## src/rtl/ram_port_arbiter_pkg.sv

```systemverilog
// ram_arb_pkg: shared types and constants for the SDRAM port arbiter.
//   arb_state_t  - arbiter FSM encoding (IDLE, ISSUE, WAIT, DONE)
//   DEF_ADDR_W   - default pixel address width
//   DEF_PIX_W    - default pixel width (R[23:16] G[15:8] B[7:0])
//   clog2_min1() - ceil(log2(n)), never less than 1, for index widths
package ram_arb_pkg;

  typedef enum logic [1:0] {
    IDLE  = 2'd0,
    ISSUE = 2'd1,
    WAIT  = 2'd2,
    DONE  = 2'd3
  } arb_state_t;

  localparam int DEF_ADDR_W = 26;
  localparam int DEF_PIX_W  = 24;

  function automatic int clog2_min1(input int n);
    int w;
    w = 0;
    while ((1 << w) < n) w++;
    return (w < 1) ? 1 : w;
  endfunction

endpackage

```

## src/rtl/ram_port_arbiter_if.sv

```systemverilog
// ram_port_arbiter_if: client-side and controller-side signals of the
// SDRAM port arbiter, bundled so the arbiter and its environment share one
// definition.
//   Client side  : req, we, addr, wdata (to arbiter); ack, rdata, busy, err
//   Controller   : ctrl_wr, ctrl_re, ctrl_addr, ctrl_wdata (to controller);
//                  ctrl_rdata, ctrl_ready (from controller)
// Modports: slave = the arbiter, master = clients plus controller model.
//
// Handshake: a client raises req[k] and holds req/we/addr/wdata stable until
// it sees ack[k], a single-cycle pulse; it drops req in the ack cycle or the
// cycle after (a req still high when the arbiter is back in IDLE is a new
// request). Toward the controller, ctrl_wr/ctrl_re are single-cycle strobes,
// ctrl_addr/ctrl_wdata hold until completion, and ctrl_ready is a single-cycle
// completion pulse with ctrl_rdata valid in the same cycle.
interface ram_port_arbiter_if
  import ram_arb_pkg::*;
#(
  parameter int NUM_PORTS = 3,
  parameter int ADDR_W    = DEF_ADDR_W,
  parameter int PIX_W     = DEF_PIX_W
) ();

  logic [NUM_PORTS-1:0]        req;
  logic [NUM_PORTS-1:0]        we;
  logic [NUM_PORTS*ADDR_W-1:0] addr;
  logic [NUM_PORTS*PIX_W-1:0]  wdata;
  logic [NUM_PORTS-1:0]        ack;
  logic [PIX_W-1:0]            rdata;
  logic                        busy;
  logic                        err;

  logic                        ctrl_wr;
  logic                        ctrl_re;
  logic [ADDR_W-1:0]           ctrl_addr;
  logic [PIX_W-1:0]            ctrl_wdata;
  logic [PIX_W-1:0]            ctrl_rdata;
  logic                        ctrl_ready;

  modport slave (
    input  req, we, addr, wdata, ctrl_rdata, ctrl_ready,
    output ack, rdata, busy, err, ctrl_wr, ctrl_re, ctrl_addr, ctrl_wdata
  );

  modport master (
    output req, we, addr, wdata, ctrl_rdata, ctrl_ready,
    input  ack, rdata, busy, err, ctrl_wr, ctrl_re, ctrl_addr, ctrl_wdata
  );

endinterface

```

## src/rtl/ram_port_arbiter_rr_pick.sv

```systemverilog
// rr_pick: combinational round-robin selector. Finds the first set bit of
// req starting at index ptr and searching upward with wrap-around.
//   req   - request vector, one bit per port
//   ptr   - starting index (highest priority), always < NUM_PORTS
//   idx   - selected port index (0 when nothing requests)
//   valid - at least one request present
module rr_pick #(
  parameter int NUM_PORTS = 3,
  parameter int IDX_W     = 2
) (
  input  logic [NUM_PORTS-1:0] req,
  input  logic [IDX_W-1:0]     ptr,
  output logic [IDX_W-1:0]     idx,
  output logic                 valid
);

  always_comb begin : search
    int j;
    j     = 0;
    idx   = '0;
    valid = 1'b0;
    for (int i = 0; i < NUM_PORTS; i++) begin
      j = int'(ptr) + i;
      if (j >= NUM_PORTS) j = j - NUM_PORTS;
      if (!valid && req[j]) begin
        valid = 1'b1;
        idx   = IDX_W'(j);
      end
    end
  end

endmodule

```

## src/rtl/ram_port_arbiter.sv

```systemverilog
// ram_port_arbiter: N-client round-robin front end for the SDRAM pixel
// controller. One controller operation in flight at a time.
//   pixclk    - system clock
//   reset     - synchronous, active-high reset
//   bus       - ram_port_arbiter_if.slave (client requests/acks and the
//               controller strobe/completion interface)
//   dbg_state - current FSM state, for observation only
// Parameters must match those of the connected interface instance.
// Optional feature: define RAM_ARB_TIMEOUT_EN to bound the wait for
// ctrl_ready to TIMEOUT cycles; on expiry err is set (sticky) and the port is
// acked with rdata = 0. Without the macro the arbiter waits indefinitely and
// err is tied low.
module ram_port_arbiter
  import ram_arb_pkg::*;
#(
  parameter int NUM_PORTS = 3,
  parameter int ADDR_W    = DEF_ADDR_W,
  parameter int PIX_W     = DEF_PIX_W,
  parameter int TIMEOUT   = 1023
) (
  input  logic                 pixclk,
  input  logic                 reset,
  ram_port_arbiter_if.slave    bus,
  output arb_state_t           dbg_state
);

  localparam int IDX_W = clog2_min1(NUM_PORTS);

  if (NUM_PORTS < 2 || NUM_PORTS > 8 || TIMEOUT < 1) begin : g_param_check
    $error("ram_port_arbiter: NUM_PORTS must be 2..8 and TIMEOUT >= 1");
  end

  arb_state_t       state;
  logic [IDX_W-1:0] grant;
  logic [IDX_W-1:0] rr_ptr;
  logic [IDX_W-1:0] pick_idx;
  logic             pick_valid;
  logic             lat_we;

  rr_pick #(
    .NUM_PORTS (NUM_PORTS),
    .IDX_W     (IDX_W)
  ) u_pick (
    .req   (bus.req),
    .ptr   (rr_ptr),
    .idx   (pick_idx),
    .valid (pick_valid)
  );

  assign dbg_state = state;

`ifdef RAM_ARB_TIMEOUT_EN
  localparam int CNT_W = clog2_min1(TIMEOUT + 1);
  logic [CNT_W-1:0] wait_cnt;
`else
  assign bus.err = 1'b0;
`endif

  always_ff @(posedge pixclk) begin
    if (reset) begin
      state          <= IDLE;
      grant          <= '0;
      rr_ptr         <= '0;
      lat_we         <= 1'b0;
      bus.ack        <= '0;
      bus.rdata      <= '0;
      bus.busy       <= 1'b0;
      bus.ctrl_wr    <= 1'b0;
      bus.ctrl_re    <= 1'b0;
      bus.ctrl_addr  <= '0;
      bus.ctrl_wdata <= '0;
`ifdef RAM_ARB_TIMEOUT_EN
      wait_cnt       <= '0;
      bus.err        <= 1'b0;
`endif
    end else begin
      case (state)
        IDLE: begin
          if (pick_valid) begin
            // Latch the winner so the strobe and address come from
            // registers, independent of later client activity.
            grant          <= pick_idx;
            lat_we         <= bus.we[pick_idx];
            bus.ctrl_addr  <= bus.addr[pick_idx*ADDR_W +: ADDR_W];
            bus.ctrl_wdata <= bus.wdata[pick_idx*PIX_W +: PIX_W];
            bus.ctrl_wr    <= bus.we[pick_idx];
            bus.ctrl_re    <= ~bus.we[pick_idx];
            bus.busy       <= 1'b1;
            state          <= ISSUE;
          end
        end
        ISSUE: begin
          // ctrl_ready is not looked at here: the controller needs at
          // least one cycle after the strobe.
          bus.ctrl_wr <= 1'b0;
          bus.ctrl_re <= 1'b0;
`ifdef RAM_ARB_TIMEOUT_EN
          wait_cnt    <= '0;
`endif
          state       <= WAIT;
        end
        WAIT: begin
          if (bus.ctrl_ready) begin
            if (!lat_we) bus.rdata <= bus.ctrl_rdata;
            bus.ack  <= NUM_PORTS'(1) << grant;
            bus.busy <= 1'b0;
            state    <= DONE;
`ifdef RAM_ARB_TIMEOUT_EN
          end else if (wait_cnt == CNT_W'(TIMEOUT - 1)) begin
            // Give up on the controller: complete the op with zero data.
            bus.err   <= 1'b1;
            bus.rdata <= '0;
            bus.ack   <= NUM_PORTS'(1) << grant;
            bus.busy  <= 1'b0;
            state     <= DONE;
          end else begin
            wait_cnt  <= wait_cnt + 1'b1;
`endif
          end
        end
        DONE: begin
          bus.ack <= '0;
          // The port just served becomes lowest priority next round.
          rr_ptr  <= (grant == IDX_W'(NUM_PORTS - 1)) ? '0 : grant + 1'b1;
          state   <= IDLE;
        end
        default: state <= IDLE;
      endcase
    end
  end

endmodule

```

## src/flat_wrapper.sv

```systemverilog
// flat-port wrapper written by rule: the top's interface ports become plain ports
module ram_port_arbiter_flat import ram_arb_pkg::*;
#(
  parameter int NUM_PORTS = 3,
  parameter int ADDR_W    = DEF_ADDR_W,
  parameter int PIX_W     = DEF_PIX_W,
  parameter int TIMEOUT   = 1023
)
  (pixclk, reset, dbg_state, bus_req, bus_we, bus_addr, bus_wdata, bus_ctrl_rdata, bus_ctrl_ready, bus_ack, bus_rdata, bus_busy, bus_err, bus_ctrl_wr, bus_ctrl_re, bus_ctrl_addr, bus_ctrl_wdata);
  ram_port_arbiter_if #(.NUM_PORTS(NUM_PORTS), .ADDR_W(ADDR_W), .PIX_W(PIX_W)) bus_i ();
  input  logic pixclk;
  input  logic reset;
  output arb_state_t dbg_state;
  input wire logic [$bits(bus_i.req)-1:0] bus_req;
  input wire logic [$bits(bus_i.we)-1:0] bus_we;
  input wire logic [$bits(bus_i.addr)-1:0] bus_addr;
  input wire logic [$bits(bus_i.wdata)-1:0] bus_wdata;
  input wire logic [$bits(bus_i.ctrl_rdata)-1:0] bus_ctrl_rdata;
  input wire logic [$bits(bus_i.ctrl_ready)-1:0] bus_ctrl_ready;
  output wire logic [$bits(bus_i.ack)-1:0] bus_ack;
  output wire logic [$bits(bus_i.rdata)-1:0] bus_rdata;
  output wire logic [$bits(bus_i.busy)-1:0] bus_busy;
  output wire logic [$bits(bus_i.err)-1:0] bus_err;
  output wire logic [$bits(bus_i.ctrl_wr)-1:0] bus_ctrl_wr;
  output wire logic [$bits(bus_i.ctrl_re)-1:0] bus_ctrl_re;
  output wire logic [$bits(bus_i.ctrl_addr)-1:0] bus_ctrl_addr;
  output wire logic [$bits(bus_i.ctrl_wdata)-1:0] bus_ctrl_wdata;
  assign bus_i.req = bus_req;
  assign bus_i.we = bus_we;
  assign bus_i.addr = bus_addr;
  assign bus_i.wdata = bus_wdata;
  assign bus_i.ctrl_rdata = bus_ctrl_rdata;
  assign bus_i.ctrl_ready = bus_ctrl_ready;
  assign bus_ack = bus_i.ack;
  assign bus_rdata = bus_i.rdata;
  assign bus_busy = bus_i.busy;
  assign bus_err = bus_i.err;
  assign bus_ctrl_wr = bus_i.ctrl_wr;
  assign bus_ctrl_re = bus_i.ctrl_re;
  assign bus_ctrl_addr = bus_i.ctrl_addr;
  assign bus_ctrl_wdata = bus_i.ctrl_wdata;
  ram_port_arbiter #(.NUM_PORTS(NUM_PORTS), .ADDR_W(ADDR_W), .PIX_W(PIX_W), .TIMEOUT(TIMEOUT)) u_core (.pixclk(pixclk), .reset(reset), .bus(bus_i), .dbg_state(dbg_state));
endmodule
```

## config.mk

```make
export PLATFORM = asap7
export DESIGN_NAME = ram_port_arbiter_flat
export DESIGN_NICKNAME = d
export VERILOG_FILES = /design/src/rtl/ram_port_arbiter_pkg.sv /design/src/rtl/ram_port_arbiter_if.sv /design/src/rtl/ram_port_arbiter_rr_pick.sv /design/src/rtl/ram_port_arbiter.sv /design/src/flat_wrapper.sv
export SDC_FILE = /design/constraint.sdc
export NUM_CORES = 1
export LEC_CHECK = 0
export ABC_CLOCK_PERIOD_IN_PS = 170
export BUFFER_PORTS_ARGS = -buffer_cell BUFx4_ASAP7_75t_R
export CAP_MARGIN = 20
export CORE_MARGIN = 1
export CORE_UTILIZATION = 44
export CORNER = BC
export DETAILED_ROUTE_END_ITERATION = 10
export PLACE_DENSITY = 0.79
export SLEW_MARGIN = 20
export SYNTH_ARGS = -nofsm -noshare
export SYNTH_HDL_FRONTEND = slang
export SYNTH_SLANG_ARGS = --single-unit
export TNS_END_PERCENT = 100
```

## constraint.sdc

```tcl
# times in ps, capacitances in fF
create_clock -name pixclk -period 170 [get_ports pixclk]
set_clock_uncertainty 5 [all_clocks]
set_input_delay 0 -clock pixclk [delete_from_list [all_inputs] [get_ports pixclk]]
set_output_delay 0 -clock pixclk [all_outputs]
set_load 1 [all_outputs]
```

Word level (Yosys, flattened, before mapping)
Index checks and enable logic that the tools add are counted.
{"block": "totals", "wordCells": 84, "regBits": 87, "out_inout_bits": 83}
{"block": "op_classes", "n_shift": 3, "mul": 2, "addsub": 6, "n_eq_ne": 6, "n_bitwise": 2, "n_mux": 33, "magnitude_cmp": 7, "n_reduce_logical": 14}
{"operator": "< comparator 32 x 4 -> 1 bit, second input constant", "n": 3}
{"operator": "two-way mux 32 bit", "n": 3}
{"operator": "variable part select 78 x 8 -> 26 bit", "n": 1}
{"operator": "variable part select 72 x 8 -> 24 bit", "n": 1}
{"operator": "two-way mux 1 bit", "n": 14}
{"operator": "two-way mux 2 bit", "n": 6}
{"operator": "binary-select mux 1 bit (select 2 bit)", "n": 4}
{"operator": "case mux 2 bit (4 select lines)", "n": 1}
{"operator": "AND reduction 2 bit", "n": 4}
{"operator": "subtractor 3 x 2 -> 4 bit, second input constant", "n": 2}
{"operator": "== test 2 bit, second input constant", "n": 3}
{"operator": ">= comparator 3 x 2 -> 1 bit, second input constant", "n": 2}
{"operator": "multiplier 2 x 4 -> 6 bit, second input constant", "n": 1}
{"operator": "case mux 1 bit (2 select lines)", "n": 3}
{"operator": "case mux 3 bit (2 select lines)", "n": 1}
{"operator": "AND reduction 3 bit", "n": 2}
{"operator": "nonzero test 2 bit", "n": 3}
{"operator": "multiplier 2 x 2 -> 4 bit, second input constant", "n": 1}
{"operator": "adder 2 x 1 -> 3 bit, second input constant", "n": 1}
{"operator": "adder 2 x 2 -> 3 bit, second input constant", "n": 1}
{"operator": "< comparator 2 x 3 -> 1 bit, second input constant", "n": 1}
{"operator": "two-way mux 3 bit", "n": 1}
{"operator": "<< shifter 1 x 2 -> 3 bit, first input constant", "n": 1}
{"operator": "subtractor 2 x 2 -> 3 bit, second input constant", "n": 1}
{"operator": "9 further kinds", "n": 12}

Longest topological paths before layout
Gate-level depths: netlist of run 1.
{"block": "depth", "word_depth": 17, "ltp_mapped": 7, "depth_no_buf": 6}

Hierarchy
A second synthesis of run 1 with hierarchy kept.
{"block": "unflattened", "cells_unflattened": 530, "hier_area_um2": 65.814}
{"module": "ram_port_arbiter", "cells_each": 521, "instances": 1, "seq_area_each_um2": 25.369, "area_per_inst_um2": 64.954}
{"module": "rr_pick", "cells_each": 9, "instances": 1, "seq_area_each_um2": 0.000, "area_per_inst_um2": 0.860}

Least setup slack after synthesis of run 1
No wires, ideal clock.
{"block": "synth_path", "path_type": "register to register", "start": "reg u_core.rr_ptr[1]", "end": "reg u_core.bus.ctrl_addr[10] (netlist name)", "setup_ps": 15.0, "required_ps": 150.0, "t_arrival_ps": 166.5, "stages_incl_launch_ff": 8, "setup_slack_ps": -16.6, "synth_period_minus_slack_ps": 186.6, "path_cell_list": "DFFHQNx1 INVx1 OR3x1 AOI21x1 BUFx2 AND3x1 AO221x1 AND2x2"}
{"block": "synth_between", "elab_chain_cells": 14}
{"element": "start, declared", "line": "ram_port_arbiter.sv:35", "text": "logic [IDX_W-1:0] rr_ptr;"}
{"element": "start signal, assigned", "line": "ram_port_arbiter.sv:124", "text": "rr_ptr <= (grant == IDX_W'(NUM_PORTS - 1)) ? '0 : grant + 1'b1;"}
{"element": "branches (longest 14 deep; another with multiplier 2 x 4 -> 6 bit)"}
Parallel ways; which one is timed is not known. The select of a mux whose other input is x is not followed.
A chain may end at the register's enable or synchronous reset.

Worst setup path after layout of run 1
{"block": "layout_path", "start": "reg u_core.rr_ptr[1]", "end": "reg u_core.bus.ctrl_addr[20] (netlist name)"}
{"block": "layout_between", "elab_chain_cells": 14}
{"element": "branches (longest 14 deep; another with multiplier 2 x 4 -> 6 bit)"}
Parallel ways; which one is timed is not known. The select of a mux whose other input is x is not followed.

==> metrics.md, run 1 <==
| Metric | Value |
|---|---|
| Number of setup violations in the final report | 55 |
| Violated checks | negative setup slack |
| Share of the synthesized area in the top cell type | 35.43% |
| Fraction of synthesized cell area in xor and xnor cells | 0.2240% |
| Worst-case headroom to the max-slew limit | 76.31% |
| Routed length per instance | 2.196 microns |
| Die Width | 14.76 microns |
| H-tree depth reported by CTS | 3 |
| Area overhead of the layout relative to synthesis | 71.66% |
| Via-per-instance ratio | 6.879 |
| Initial core utilization | 45.43% |
| Shortest clock period the worst path allows after layout | 202.9 ps |
| Half-perimeter wire length after placement | 1605 microns |
| Final non-filler cell area | 122.9 sq um |
| Ports | 266 |
| Setup WS pre-CTS | -22.80 ps |
| Synth area leaders | DFFHQNx1_ASAP7_75t_R 35%, OA211x2_ASAP7_75t_R 13%, AO21x1_ASAP7_75t_R 6.7%, INVx1_ASAP7_75t_R 6.5%, AO221x1_ASAP7_75t_R 6.1% |
| Cell area after technology mapping | 71.60 sq um |
| Critical Path Sink Type | flop |
| Post-synthesis net count | 774 |
| Routability-driven placement congestion ratio | 0.5736 |
| Startpoint types | flop |
| Share of synthesized cell area in and, or, nand and nor gates | 13.46% |
| Peak fanout along the critical path | 37 |
| Arithmetic-cell share of the synthesized area counting full adders, half adders and majority gates | 0% |
| Ratio of cells with drive above 1 in the final layout | 66.13% |
| Site row count | 46 |
| Mapped Avg Cell Area | 0.1212 sq um |
| Syn Inst Count | 591 |
| Share of the core filled with cells in the final layout | 77.98% |
| Number of diodes | 0 |
| Final hold violation count | 0 |
| Die area | 217.7 sq um |
| Main combinational cell family by area after synthesis | compound AO/OA/AOI/OAI gates |
| Max_cap viols | 0 |
| Total core area | 157.6 sq um |
| Remaining DRCs | 0 |
| Classification of the worst setup path | reg2reg |
| Highest attainable clock frequency | 4928 MHz |
| Number of routed nets with antenna violations | 0 |
| Final worst hold slack | 1.379 ps |
| Count of placed standard cells including taps | 920 |
| Clock network latency to the later pin of the worst-skew pair | 48 ps |
| Port-buffer cells | 264 |
| Worst-Margin Slew | 75.82 ps |
| Overflow left after global routing | 0 |
| IR Drop Worst-Case VDD | 8983 uV |
| Clock Tree Root | BUFx4_ASAP7_75t_R |
| Pleak | 80.76 nW |
| Cell taking the most area after synthesis | DFFHQNx1_ASAP7_75t_R |
| Count of placed standard cells in the final layout, fillers left out | 1,202 |
| Sinks on the clock net | 87 |
| Power density over cell area | 23,610 nW/um^2 |
| Total Routing Usage GR | 13.14% |
| Post-layout nets | 1,289 |
| Period Utilization, post-route | 119.4% |
| Die outline height | 14.76 microns |
| Total CTS buffers | 9 |
| CTS Buffer Depth | 2 |
| Number of slew-limit violations in the final report | 0 |
| Clock-pin slew on the worst setup and hold paths | 21 ps |
| Post-synth cell types | 31 |
| Outcome | finished, violations left |
| Number of warning messages in the yosys log | 1 |
| Part of the Yosys area used for sequential elements | 35.43% |
| Placed instance area | 100.2 sq um |
| Largest net degree at the start of global routing | 66 |
| Complex-gate fraction of the synthesized area | 37.32% |
| DRT iter0 DRCs | 203 |
| Vias in the first global route | 7,611 |
| CTS tree | built |
| Req. time, crit path | 213 ps |
| Register bit total from synthesis | 87 |
| First-pass GRT wire length | 3636 microns |
| Least setup slack across all paths after layout | -32.90 ps |
| Unrepaired setup endpoints after global routing | true |
| Number of search-and-repair iterations in the first detailed-routing pass | 4 |
| Total routed wirelength | 2639 microns |
| Arrival time worst endpoint | 245 ps |
| Final-layout fill cell count | 667 |
| Type of the tightest min-delay check | in2reg |
| Total via count after detailed routing | 8,269 |
layout by cell type (no fill, tap or decap), drive strengths merged, types with 13 or more instances in the layout:
cell / n
AO221: 30
OA222: 21
OA211: 79
AOI21: 21
NAND2: 13
AO21: 56
AND2: 38
BUF: 569
NOR2: 24
AND3: 32
DFFHQN: 87
INV: 113
cell type report:
| class | instances | area, sq um | area share [%] |
|---|---|---|---|
| tie cells | 1 | 0.04374 | 0.03559 |
| multi-input cells | 340 | 37.43 | 30.45 |
| clock inverters | 3 | 0.2479 | 0.2017 |
| repair buffers | 557 | 50.43 | 41.03 |
| inverters | 110 | 4.884 | 3.974 |
| flip-flops and latches | 87 | 25.37 | 20.64 |
| clock buffers | 12 | 1.823 | 1.483 |
| well taps | 92 | 2.683 | 2.183 |
sequential cells by signal, indices dropped and copies added, names as in the netlist:
register               flops
u_core.bus.ack             3
u_core.bus.busy            1
u_core.bus.ctrl_addr      26
u_core.bus.ctrl_re         1
u_core.bus.ctrl_wdata     24
u_core.bus.ctrl_wr         1
u_core.bus.rdata          24
u_core.dbg_state           2
u_core.grant               2
u_core.lat_we              1
u_core.rr_ptr              2
Yosys cell counts:
master / n
INVx2_ASAP7_75t_R: 3
INVx1_ASAP7_75t_R: 106
OR3x1_ASAP7_75t_R: 6
AOI211x1_ASAP7_75t_R: 1
BUFx6f_ASAP7_75t_R: 5
NAND2x1_ASAP7_75t_R: 6
OA222x2_ASAP7_75t_R: 21
BUFx2_ASAP7_75t_R: 46
AO22x1_ASAP7_75t_R: 1
AO32x1_ASAP7_75t_R: 1
AOI21x1_ASAP7_75t_R: 21
AND3x2_ASAP7_75t_R: 1
OAI21x1_ASAP7_75t_R: 4
AO221x1_ASAP7_75t_R: 30
AO21x1_ASAP7_75t_R: 55
AO21x2_ASAP7_75t_R: 1
XOR2x2_ASAP7_75t_R: 1
DFFHQNx1_ASAP7_75t_R: 87
NAND2x2_ASAP7_75t_R: 2
BUFx3_ASAP7_75t_R: 8
TIELOx1_ASAP7_75t_R: 1
AND2x2_ASAP7_75t_R: 36
OR2x2_ASAP7_75t_R: 1
NOR2x1_ASAP7_75t_R: 24
AND3x1_ASAP7_75t_R: 31
OA22x2_ASAP7_75t_R: 1
AND2x4_ASAP7_75t_R: 1
OAI22x1_ASAP7_75t_R: 1
OA211x2_ASAP7_75t_R: 79
OA21x2_ASAP7_75t_R: 9
INVx3_ASAP7_75t_R: 1
through the flow:
| step | total power (W) | setup TNS, ps |
|---|---|---|
| 4_1_cts | 0.002814 | -888.4 |
| 2_1_floorplan | 0.001779 | -556.1 |
| 3_5_place_dp | 0.002162 | -1113 |
| 6_report | 0.002902 | -1274 |
| 5_1_grt | 0.002971 | -1325 |
| 3_3_place_gp | 0.002149 | -940.1 |
where the power goes:
group	switching (W)	leakage, nW	internal [W]
clock network	0.000278	1.78	0.000295
logic	0.000548	64.8	0.000781
registers	0.0000513	14.2	0.000949
critical path, cell delays in order (launching register included):
cell,delay (ps)
DFFHQNx1_ASAP7_75t_R,46
OA21x2_ASAP7_75t_R,25
BUFx10_ASAP7_75t_R,21
OA211x2_ASAP7_75t_R,35
AO21x1_ASAP7_75t_R,18
AO221x1_ASAP7_75t_R,21
AND2x2_ASAP7_75t_R,14
layer usage:
layer	routed length, microns	GRT usage [%]	part of all wire (%)
M6	0	0	0
M3	1332	27.57	50
M2	792	24.70	30
M5	190	5.849	7.2
M4	323	5.855	12
M7	0	0	0
cells by family after synthesis:
group,Yosys count
simple gates,108
compound gates,225
buf+inv,169
flops,87
other cells,1
xor+xnor,1
what timing repair did:
item                       4_1_cts  5_1_grt
hold buffers                   188       67
hold endpoints to repair        83       61
resized for setup                6       15
pin swaps                        2       13
setup endpoints to repair       54       55
gates cloned                     1        7
setup buffers                    2        2
path summary, 6_finish.rpt:
check / startpoint / to / slack (ps) / depth (start not counted)
max: u_core.rr_ptr[1] / u_core.bus.ctrl_addr[20] / -33 / 6
min: bus_wdata[56] / u_core.bus.ctrl_wdata[8] / 1 / 6
max reg2reg: u_core.rr_ptr[1] / u_core.bus.ctrl_addr[20] / -33 / 6
min reg2reg: u_core.bus.ctrl_re / u_core.bus.ctrl_re / 42 / 2
No activity file was read; power rests on OpenSTA's default activity.
==> run 2: changes to the inputs <==
--- a/config.mk
+++ b/config.mk
@@ -9,12 +9,15 @@
 export BUFFER_PORTS_ARGS = -buffer_cell BUFx4_ASAP7_75t_R
 export CAP_MARGIN = 20
 export CORE_MARGIN = 1
-export CORE_UTILIZATION = 44
+export CORE_UTILIZATION = 43
 export CORNER = BC
 export DETAILED_ROUTE_END_ITERATION = 10
+export GPL_ROUTABILITY_DRIVEN = 0
 export PLACE_DENSITY = 0.79
 export SLEW_MARGIN = 20
 export SYNTH_ARGS = -nofsm -noshare
 export SYNTH_HDL_FRONTEND = slang
+export SYNTH_HIERARCHICAL = 1
+export SYNTH_MINIMUM_KEEP_SIZE = 0
 export SYNTH_SLANG_ARGS = --single-unit
 export TNS_END_PERCENT = 100
==> run 2 against run 1 <==
The flow still finishes with violations (negative setup slack). Critical path depth is 2 higher. Setup slack worse by 9.6 ps. Sequential share of layout area rose by 1.9 points. Cell count is 9.6% lower. Synthesized cell count shrank 10%. Wire length down 9.9%. Maximum frequency is 4.5% lower. Global-route usage is 0.096 points higher. Register-to-register slack worse by 9.6 ps. Combinational power is 4% lower. Sequential power increased by 7%. Sequential cell count unchanged. Largest power group unchanged.
==> metrics.md, run 2 <==
| Metric | Value |
|---|---|
| Sequential cell area | 25.38 sq um |
| Final-layout fill cell count | 650 |
| Cells on Worst Hold Path | 4 |
| Clock network latency to the later pin of the worst-skew pair | 48 ps |
| Outcome | finished, violations left |
| Most common cell after layout, fill and taps aside | BUFx4_ASAP7_75t_R |
| Period Utilization, post-route | 125.0% |
| Die Width | 14.37 microns |
| Share of the synthesized area in the top cell type | 38.55% |
| Post-synth top cells | 91 x INVx1_ASAP7_75t_R, 87 x DFFHQNx1_ASAP7_75t_R, 74 x OA211x2_ASAP7_75t_R |
| Sequential share of power | 37.7% |
| Number of diodes | 0 |
| Clock Tree Root | BUFx4_ASAP7_75t_R |
| Die outline height | 14.37 microns |
| Max reg flops | 26 |
| Initial core utilization | 44.00% |
| Overflow left after global routing | 0 |
| Type of the tightest min-delay check | in2reg |
| Highest attainable clock frequency | 4707 MHz |
| Number of search-and-repair iterations in the first detailed-routing pass | 4 |
| Total Routing Usage GR | 13.23% |
| Worst Hold Path EP | u_core/bus.ctrl_wdata[1] |
| Via-per-instance ratio | 6.632 |
| Total core area | 149.6 sq um |
| Count of placed standard cells in the final layout, fillers left out | 1,087 |
| Worst-Margin Slew | 61.71 ps |
| Number of setup violations in the final report | 56 |
| Routed length per instance | 2.187 microns |
| M4 Wirelength | 243 microns |
| Sw Ratio | 28.64% |
| Number of warning messages in the yosys log | 34 |
| Vias in the first global route | 7,192 |
| Most instantiated library cell after synthesis | INVx1_ASAP7_75t_R |
| Syn Inst Count | 530 |
| Post-synthesis net count | 713 |
| Fraction of registers with async set or reset after synthesis | 0% |
| Commonest cells after routing, fill and taps aside | 274 x BUFx4_ASAP7_75t_R, 195 x BUFx2_ASAP7_75t_R, 88 x INVx1_ASAP7_75t_R |
| R2R cell count | 8 |
| First-pass GRT wire length | 3504 microns |
| M3 layer wire length in the routed design | 1204 microns |
| Total via count after detailed routing | 7,209 |
| Req. time, crit path | 212 ps |
| Clock Power Share | 16.9% |
| Ratio of cells with drive above 1 in the final layout | 67.00% |
| IR Drop Worst-Case VDD | 7238 uV |
| Final non-filler cell area | 112.6 sq um |
| Mapped Avg Cell Area | 0.1242 sq um |
| Peak fanout along the critical path | 20 |
| Register bit total from synthesis | 87 |
| Site row count | 45 |
| DRT iter0 DRCs | 156 |
| M2 WL | 718 microns |
| Startpoint types | flop |
| Ports | 266 |
| H-tree depth reported by CTS | 3 |
| CTS tree | built |
| Total design power | 0.002830 W |
| Half-perimeter wire length after placement | 1542 microns |
| Classification of the worst setup path | reg2reg |
| Cell-internal power | 0.002020 W |
| Arrival time worst endpoint | 254 ps |
| Violated checks | negative setup slack |
| Clock-pin slew on the worst setup and hold paths | 21 ps |
| Unrepaired setup endpoints after global routing | true |
| Total routed wirelength | 2377 microns |
| CTS Buffer Depth | 2 |
| Placed instance area | 95.13 sq um |
| Number of slew-limit violations in the final report | 0 |
| Max_cap viols | 0 |
| Number of routed nets with antenna violations | 0 |
| Regs by FF count | u_core/bus.ctrl_addr: 26 flops, u_core/bus.ctrl_wdata: 24 flops, u_core/bus.rdata: 24 flops |
| Count of placed standard cells including taps | 870 |
| Remaining DRCs | 0 |
| Dominant synthesized flop cell | DFFHQNx1_ASAP7_75t_R |
| Switching power | 0.0008106 W |
| Port-buffer cells | 264 |
| End of the worst register-to-register path | u_core/bus.ctrl_wdata[17] |
| Most flop-heavy register | u_core/bus.ctrl_addr |
| Shortest clock period the worst path allows after layout | 212.5 ps |
| R2r setup slk | -42 ps |
| Synth area leaders | DFFHQNx1_ASAP7_75t_R 39%, OA211x2_ASAP7_75t_R 13%, AO221x1_ASAP7_75t_R 10%, AND2x2_ASAP7_75t_R 7.4%, AO21x1_ASAP7_75t_R 6.5% |
| Area overhead of the layout relative to synthesis | 71.11% |
| Cell area after technology mapping | 65.81 sq um |
| Power density over cell area | 25,130 nW/um^2 |
| Die area | 206.5 sq um |
| Pleak | 73.00 nW |
| Total CTS buffers | 9 |
| Part of the Yosys area used for sequential elements | 38.55% |
| Post-layout nets | 1,178 |
| Final hold violation count | 0 |
| Least setup slack across all paths after layout | -42.47 ps |
| Worst-case headroom to the max-slew limit | 80.72% |
| Sinks on the clock net | 87 |
| Combinational cell fraction of total power | 45.3% |
| Cell taking the most area after synthesis | DFFHQNx1_ASAP7_75t_R |
| Post-synth cell types | 26 |
| Worst min-delay path startpoint | bus_wdata[49] |
| Critical Path Sink Type | flop |
| Largest net degree at the start of global routing | 43 |
| Startpoint of the worst-slack reg-to-reg timing path | u_core/rr_ptr[1] |
| Multi-input gate area in the final layout | 32.35 sq um |
[run 2: changes by cell type in the layout (fill, tap and decap cells not counted), moves of 6 or more]
cell,before,now
AO221x1_ASAP7_75t_R,30,46
OA222x2_ASAP7_75t_R,21,0
AND2x2_ASAP7_75t_R,36,55
NAND2x1_ASAP7_75t_R,8,28
BUFx2_ASAP7_75t_R,255,195
AOI21x1_ASAP7_75t_R,21,6
AO21x1_ASAP7_75t_R,55,49
NOR2x1_ASAP7_75t_R,24,4
INVx1_ASAP7_75t_R,106,88
AND3x1_ASAP7_75t_R,30,7
[run 2: through the flow]
| step | hold WS (ps) | TNS [ps] | worst slack (ps) | util [%] |
|---|---|---|---|---|
| 2_1_floorplan | -10.27 | -1691 | -33.74 | - |
| 3_3_place_gp | 9.276 | -2090 | -41.25 | 63.60 |
| 3_5_place_dp | 9.533 | -2178 | -44.21 | 63.60 |
| 4_1_cts | -1.101 | -1998 | -39.95 | 73.67 |
| 5_1_grt | 0.01237 | -2376 | -47.06 | 75.28 |
| 6_report | 1.088 | -2128 | -42.47 | 75.28 |
[run 2: worst max-delay path, cell delays in order (launching register included)]
cell and delay [ps]:
DFFHQNx1_ASAP7_75t_R 43, INVx2_ASAP7_75t_R 13, NAND2x1_ASAP7_75t_R 7, OA211x2_ASAP7_75t_R 35, BUFx6f_ASAP7_75t_R 22, AND2x2_ASAP7_75t_R 19, AO21x1_ASAP7_75t_R 15, AO221x1_ASAP7_75t_R 20
OA211x2_ASAP7_75t_R 26
[run 2: how the worst max path moves through the flow]
stage	startpoint	end	cells past startpoint
6_report	u_core/rr_ptr[1]	u_core/bus.ctrl_wdata[17]	8
5_1_grt	u_core/rr_ptr[1]	u_core/bus.ctrl_wdata[17]	9
4_1_cts	u_core/rr_ptr[1]	u_core/bus.ctrl_wdata[18]	8
3_5_place_dp	u_core/rr_ptr[1]	u_core/bus.ctrl_wr	8
3_3_place_gp	u_core/rr_ptr[1]	u_core/bus.ctrl_wdata[18]	8
2_1_floorplan	u_core/rr_ptr[1]	u_core/bus.ctrl_addr[11]	8
[run 2: logic make-up (layout without fill, tap and decap cells)]
group	count (synthesis)	count (layout)	synth area share (%)
other cells	1	1	0.06646
buf+inv	142	608	12.69
compound gates	196	196	34.69
flops	87	87	38.55
simple gates	103	104	13.76
xor+xnor	1	1	0.2437
[run 2: timing repair]
action                                 4_1_cts  5_1_grt
hold buffers                               178       15
resized for setup                            5       22
endpoints found under the hold margin       82       14
setup endpoints to repair                   55       75
pin swaps                                    2       16
cloned                                       1        6
setup buffers                                3        1
[run 2: area by class of cell]
cell class | count | area share (%)
Tap cell | 90 | 2.330
Sequential cell | 87 | 22.54
Inverter | 94 | 3.832
Clock buffer | 13 | 1.398
Multi-Input combinational cell | 301 | 28.73
Tie cell | 1 | 0.03884
Timing Repair Buffer | 501 | 41.13
[run 2: power groups by stage]
| stage | Sequential (W) | Clock (W) | Combinational, W |
|---|---|---|---|
| 4_1_cts | 0.00107 | 0.000484 | 0.00124 |
| 3_5_place_dp | 0.00110 | 0 | 0.00114 |
| 3_3_place_gp | 0.00109 | 0 | 0.00114 |
| 6_report | 0.00107 | 0.000479 | 0.00128 |
| 2_1_floorplan | 0.00108 | 0 | 0.000712 |
| 5_1_grt | 0.00107 | 0.000503 | 0.00133 |
[run 2: metal layers]
layer  vias to the layer above  share of wire [%]  global-route usage, %
M7                           -                  0                      0
M6                           0                  0                      0
M5                           0                8.9                  7.378
M4                         196                 10                  4.359
M3                         595                 51                  28.39
M2                        3650                 30                  24.29
M1                        2768                  -                      -
==> run 3: changes to the inputs <==
--- a/config.mk
+++ b/config.mk
@@ -5,11 +5,12 @@
 export SDC_FILE = /design/constraint.sdc
 export NUM_CORES = 1
 export LEC_CHECK = 0
+export ABC_AREA = 1
 export ABC_CLOCK_PERIOD_IN_PS = 170
 export BUFFER_PORTS_ARGS = -buffer_cell BUFx4_ASAP7_75t_R
 export CAP_MARGIN = 20
 export CORE_MARGIN = 1
-export CORE_UTILIZATION = 43
+export CORE_UTILIZATION = 45
 export CORNER = BC
 export DETAILED_ROUTE_END_ITERATION = 10
 export GPL_ROUTABILITY_DRIVEN = 0
==> run 3 against run 2 <==
Global-route usage grew 0.27 points. The flow finishes with violations (negative hold slack, negative setup slack). Clock power grew 9.4%. Non-clock buffer count grew 265. Combinational power grew 33%.
==> metrics.md, run 3 <==
| Metric | Value |
|---|---|
| Number of warning messages in the yosys log | 34 |
| Number of setup violations in the final report | 55 |
| Post-synth top cells | 104 x AOI21x1_ASAP7_75t_R, 92 x INVx1_ASAP7_75t_R, 87 x DFFHQNx1_ASAP7_75t_R |
| Number of diodes | 0 |
| Global Route M3 Usage | 27.49% |
| Commonest cells after routing, fill and taps aside | 450 x BUFx2_ASAP7_75t_R, 274 x BUFx4_ASAP7_75t_R, 104 x AOI21x1_ASAP7_75t_R |
| Total via count after detailed routing | 9,692 |
| Setup WS pre-CTS | -85.45 ps |
| IR Drop Worst-Case VDD | 7393 uV |
| Startpoint types | flop |
| Remaining DRCs | 0 |
| Worst-Margin Slew | 77.97 ps |
| Part of the Yosys area used for sequential elements | 33.55% |
| Critical Path Sink Type | flop |
| Clock network latency to the later pin of the worst-skew pair | 49 ps |
| Shortest clock period the worst path allows after layout | 253.1 ps |
| Site row count | 47 |
| Total core area | 163.8 sq um |
| Area overhead of the layout relative to synthesis | 90.09% |
| Syn Inst Count | 633 |
| Classification of the worst setup path | reg2reg |
| Ratio of cells with drive above 1 in the final layout | 65.50% |
| Violated checks | negative hold slack, negative setup slack |
| First-pass GRT wire length | 3914 microns |
| Final sum of negative setup slack | -4313 ps |
| Outcome | finished, violations left |
| Clock Tree Root | BUFx4_ASAP7_75t_R |
| Share of the synthesized area in the top cell type | 33.55% |
| End of the worst register-to-register path | u_core/lat_we |
| Port-buffer cells | 264 |
| Dominant synthesized flop cell | DFFHQNx1_ASAP7_75t_R |
| Initial core utilization | 46.17% |
| H-tree depth reported by CTS | 3 |
| CTS Buffer Depth | 2 |
| Total routed wirelength | 3443 microns |
| Max_cap viols | 0 |
| R2r setup slk | -83 ps |
| Die area | 223.9 sq um |
| Peak fanout along the critical path | 5 |
| Number of routed nets with antenna violations | 0 |
| Most common cell after layout, fill and taps aside | BUFx2_ASAP7_75t_R |
| Period Utilization, post-route | 148.9% |
| Number of search-and-repair iterations in the first detailed-routing pass | 4 |
| Clock-pin slew on the worst setup and hold paths | 21 ps |
| Count of placed standard cells in the final layout, fillers left out | 1,462 |
| Cell area after technology mapping | 75.61 sq um |
| CTS tree | built |
| Cell taking the most area after synthesis | DFFHQNx1_ASAP7_75t_R |
| Req. time, crit path | 207 ps |
| Regs by FF count | u_core/bus.ctrl_addr: 26 flops, u_core/bus.ctrl_wdata: 24 flops, u_core/bus.rdata: 24 flops |
| Cells on Worst Hold Path | 5 |
| Die Width | 14.96 microns |
| Startpoint of the worst-slack reg-to-reg timing path | u_core/rr_ptr[1] |
| Ports | 266 |
| Via-per-instance ratio | 6.629 |
| Final-layout fill cell count | 484 |
| Overflow left after global routing | 0 |
| Total Routing Usage GR | 13.50% |
| Worst Hold Path EP | u_core/bus.ctrl_addr[15] |
| Post-synth cell types | 26 |
| Pleak | 89.59 nW |
| Vias in the first global route | 7,874 |
| Die outline height | 14.96 microns |
| Register bit total from synthesis | 87 |
| Unrepaired setup endpoints after global routing | true |
| Busiest metal layer after global routing | M3 |
| Type of the tightest min-delay check | in2reg |
| Mapped Avg Cell Area | 0.1195 sq um |
| DRT iter0 DRCs | 232 |
| Most instantiated library cell after synthesis | AOI21x1_ASAP7_75t_R |
| Post-layout nets | 1,546 |
| Half-perimeter wire length after placement | 1691 microns |
| Synth area leaders | DFFHQNx1_ASAP7_75t_R 34%, AOI21x1_ASAP7_75t_R 16%, OAI21x1_ASAP7_75t_R 12%, OA21x2_ASAP7_75t_R 6.7%, AO21x1_ASAP7_75t_R 6.1% |
| Max reg flops | 26 |
| Final worst hold slack | -10.93 ps |
| Worst min-delay path startpoint | bus_addr[15] |
| Post-synthesis net count | 816 |
| Largest net degree at the start of global routing | 32 |
| Highest attainable clock frequency | 3950 MHz |
| Count of placed standard cells including taps | 984 |
| Least setup slack across all paths after layout | -83.14 ps |
| Power density over cell area | 22,680 nW/um^2 |
| Number of slew-limit violations in the final report | 0 |
| Sinks on the clock net | 87 |
| Share of the core filled with cells in the final layout | 87.76% |
| Total CTS buffers | 9 |
| Final hold violation count | 43 |
| Global-route track usage on M2 | 26.92% |
| Arrival time worst endpoint | 290 ps |
| R2R cell count | 15 |
| M4 global-route usage | 6.081% |
| Routed length per instance | 2.355 microns |
| Fraction of registers with async set or reset after synthesis | 0% |
| Worst-case headroom to the max-slew limit | 75.63% |
| Most flop-heavy register | u_core/bus.ctrl_addr |
==> run 3: cell count changes in the layout (fill, tap and decap cells not counted), moves of 39 or more <==
cell,before,now
OA211x2_ASAP7_75t_R,74,2
OA21x2_ASAP7_75t_R,11,50
AOI21x1_ASAP7_75t_R,6,104
OAI21x1_ASAP7_75t_R,0,80
BUFx2_ASAP7_75t_R,195,450
AO221x1_ASAP7_75t_R,46,0
==> run 3: worst max-delay path, cell delays in order (launching register included) <==
cell and delay [ps]:
DFFHQNx1_ASAP7_75t_R 43, INVx2_ASAP7_75t_R 15, BUFx6f_ASAP7_75t_R 15, NAND2x2_ASAP7_75t_R 6, NOR2x1_ASAP7_75t_R 11, NOR2x1_ASAP7_75t_R 11
NAND2x1_ASAP7_75t_R 12, NOR2x1_ASAP7_75t_R 14, AOI21x1_ASAP7_75t_R 14, NAND2x2_ASAP7_75t_R 16, INVx4_ASAP7_75t_R 16, NOR2x2_ASAP7_75t_R 11
INVx2_ASAP7_75t_R 7, NAND2x1_ASAP7_75t_R 9, NAND3x1_ASAP7_75t_R 18, AND2x2_ASAP7_75t_R 17
==> run 3: per-stage QoR <==
stage	total power [W]	hold slack [ps]	cell area, sq um
after floorplan	0.001950	-2.068	77.19
after global placement	0.002381	16.76	106.8
after detailed placement	0.002399	17.03	106.8
after CTS	0.003017	-37.01	124.3
after global routing	0.003323	-13.28	143.7
final	0.003259	-10.93	143.7
==> run 3: worst max-delay path by stage <==
| stage | from | end | slack, ps | depth (start not counted) |
|---|---|---|---|---|
| 6_report | u_core/rr_ptr[1] | u_core/lat_we | -83 | 15 |
| 4_1_cts | u_core/rr_ptr[0] | u_core/bus.ctrl_re | -75 | 15 |
| 2_1_floorplan | u_core/rr_ptr[1] | u_core/lat_we | -77 | 16 |
| 3_5_place_dp | u_core/rr_ptr[0] | u_core/bus.ctrl_addr[0] | -85 | 13 |
| 3_3_place_gp | u_core/rr_ptr[1] | u_core/bus.ctrl_addr[17] | -77 | 13 |
| 5_1_grt | u_core/rr_ptr[0] | u_core/lat_we | -89 | 15 |
==> run 3: metal layers <==
| metal | vias to the layer above | wire length (microns) |
|---|---|---|
| M1 | 3521 | - |
| M2 | 4913 | 983 |
| M3 | 1029 | 1753 |
| M4 | 229 | 470 |
| M5 | 0 | 235 |
| M6 | 0 | 0 |
| M7 | - | 0 |
==> run 3: timing repair <==
| item | CTS | global route |
|---|---|---|
| hold endpoints to repair | 80 | 77 |
| gates resized for setup | 8 | 16 |
| pin swaps | 1 | 10 |
| gates cloned | 3 | 4 |
| endpoints found under the setup margin | 55 | 56 |
| setup buffers | 2 | 6 |
| hold buffers | 203 | 244 |
==> run 3: cells by family after synthesis <==
| logic type | share of synthesized area (%) |
|---|---|
| XOR/XNOR | 0.2314 |
| AO/OA/AOI/OAI | 41.80 |
| flip-flops | 33.55 |
| other | 0.05785 |
| AND/OR/NAND/NOR | 13.07 |
| buffers and inverters | 11.28 |
==> run 3: power breakdown <==
group	leakage [nW]	internal [W]	switching, W	total (W)
logic	74.0	0.000913	0.000786	0.00170
clock network	1.46	0.000234	0.000290	0.000524
registers	14.1	0.000951	0.0000841	0.00104
==> run 3: layout make-up <==
| cell class | instances | area (sq um) | area share (%) |
|---|---|---|---|
| clock buffers | 12 | 1.502 | 1.045 |
| clock inverters | 4 | 0.3208 | 0.2232 |
| inverters | 99 | 4.593 | 3.195 |
| multi-input cells | 398 | 42.19 | 29.36 |
| flip-flops and latches | 87 | 25.40 | 17.67 |
| well taps | 94 | 2.741 | 1.907 |
| tie cells | 1 | 0.04374 | 0.03043 |
| repair buffers | 766 | 66.88 | 46.53 |
| repair inverters | 1 | 0.05832 | 0.04058 |
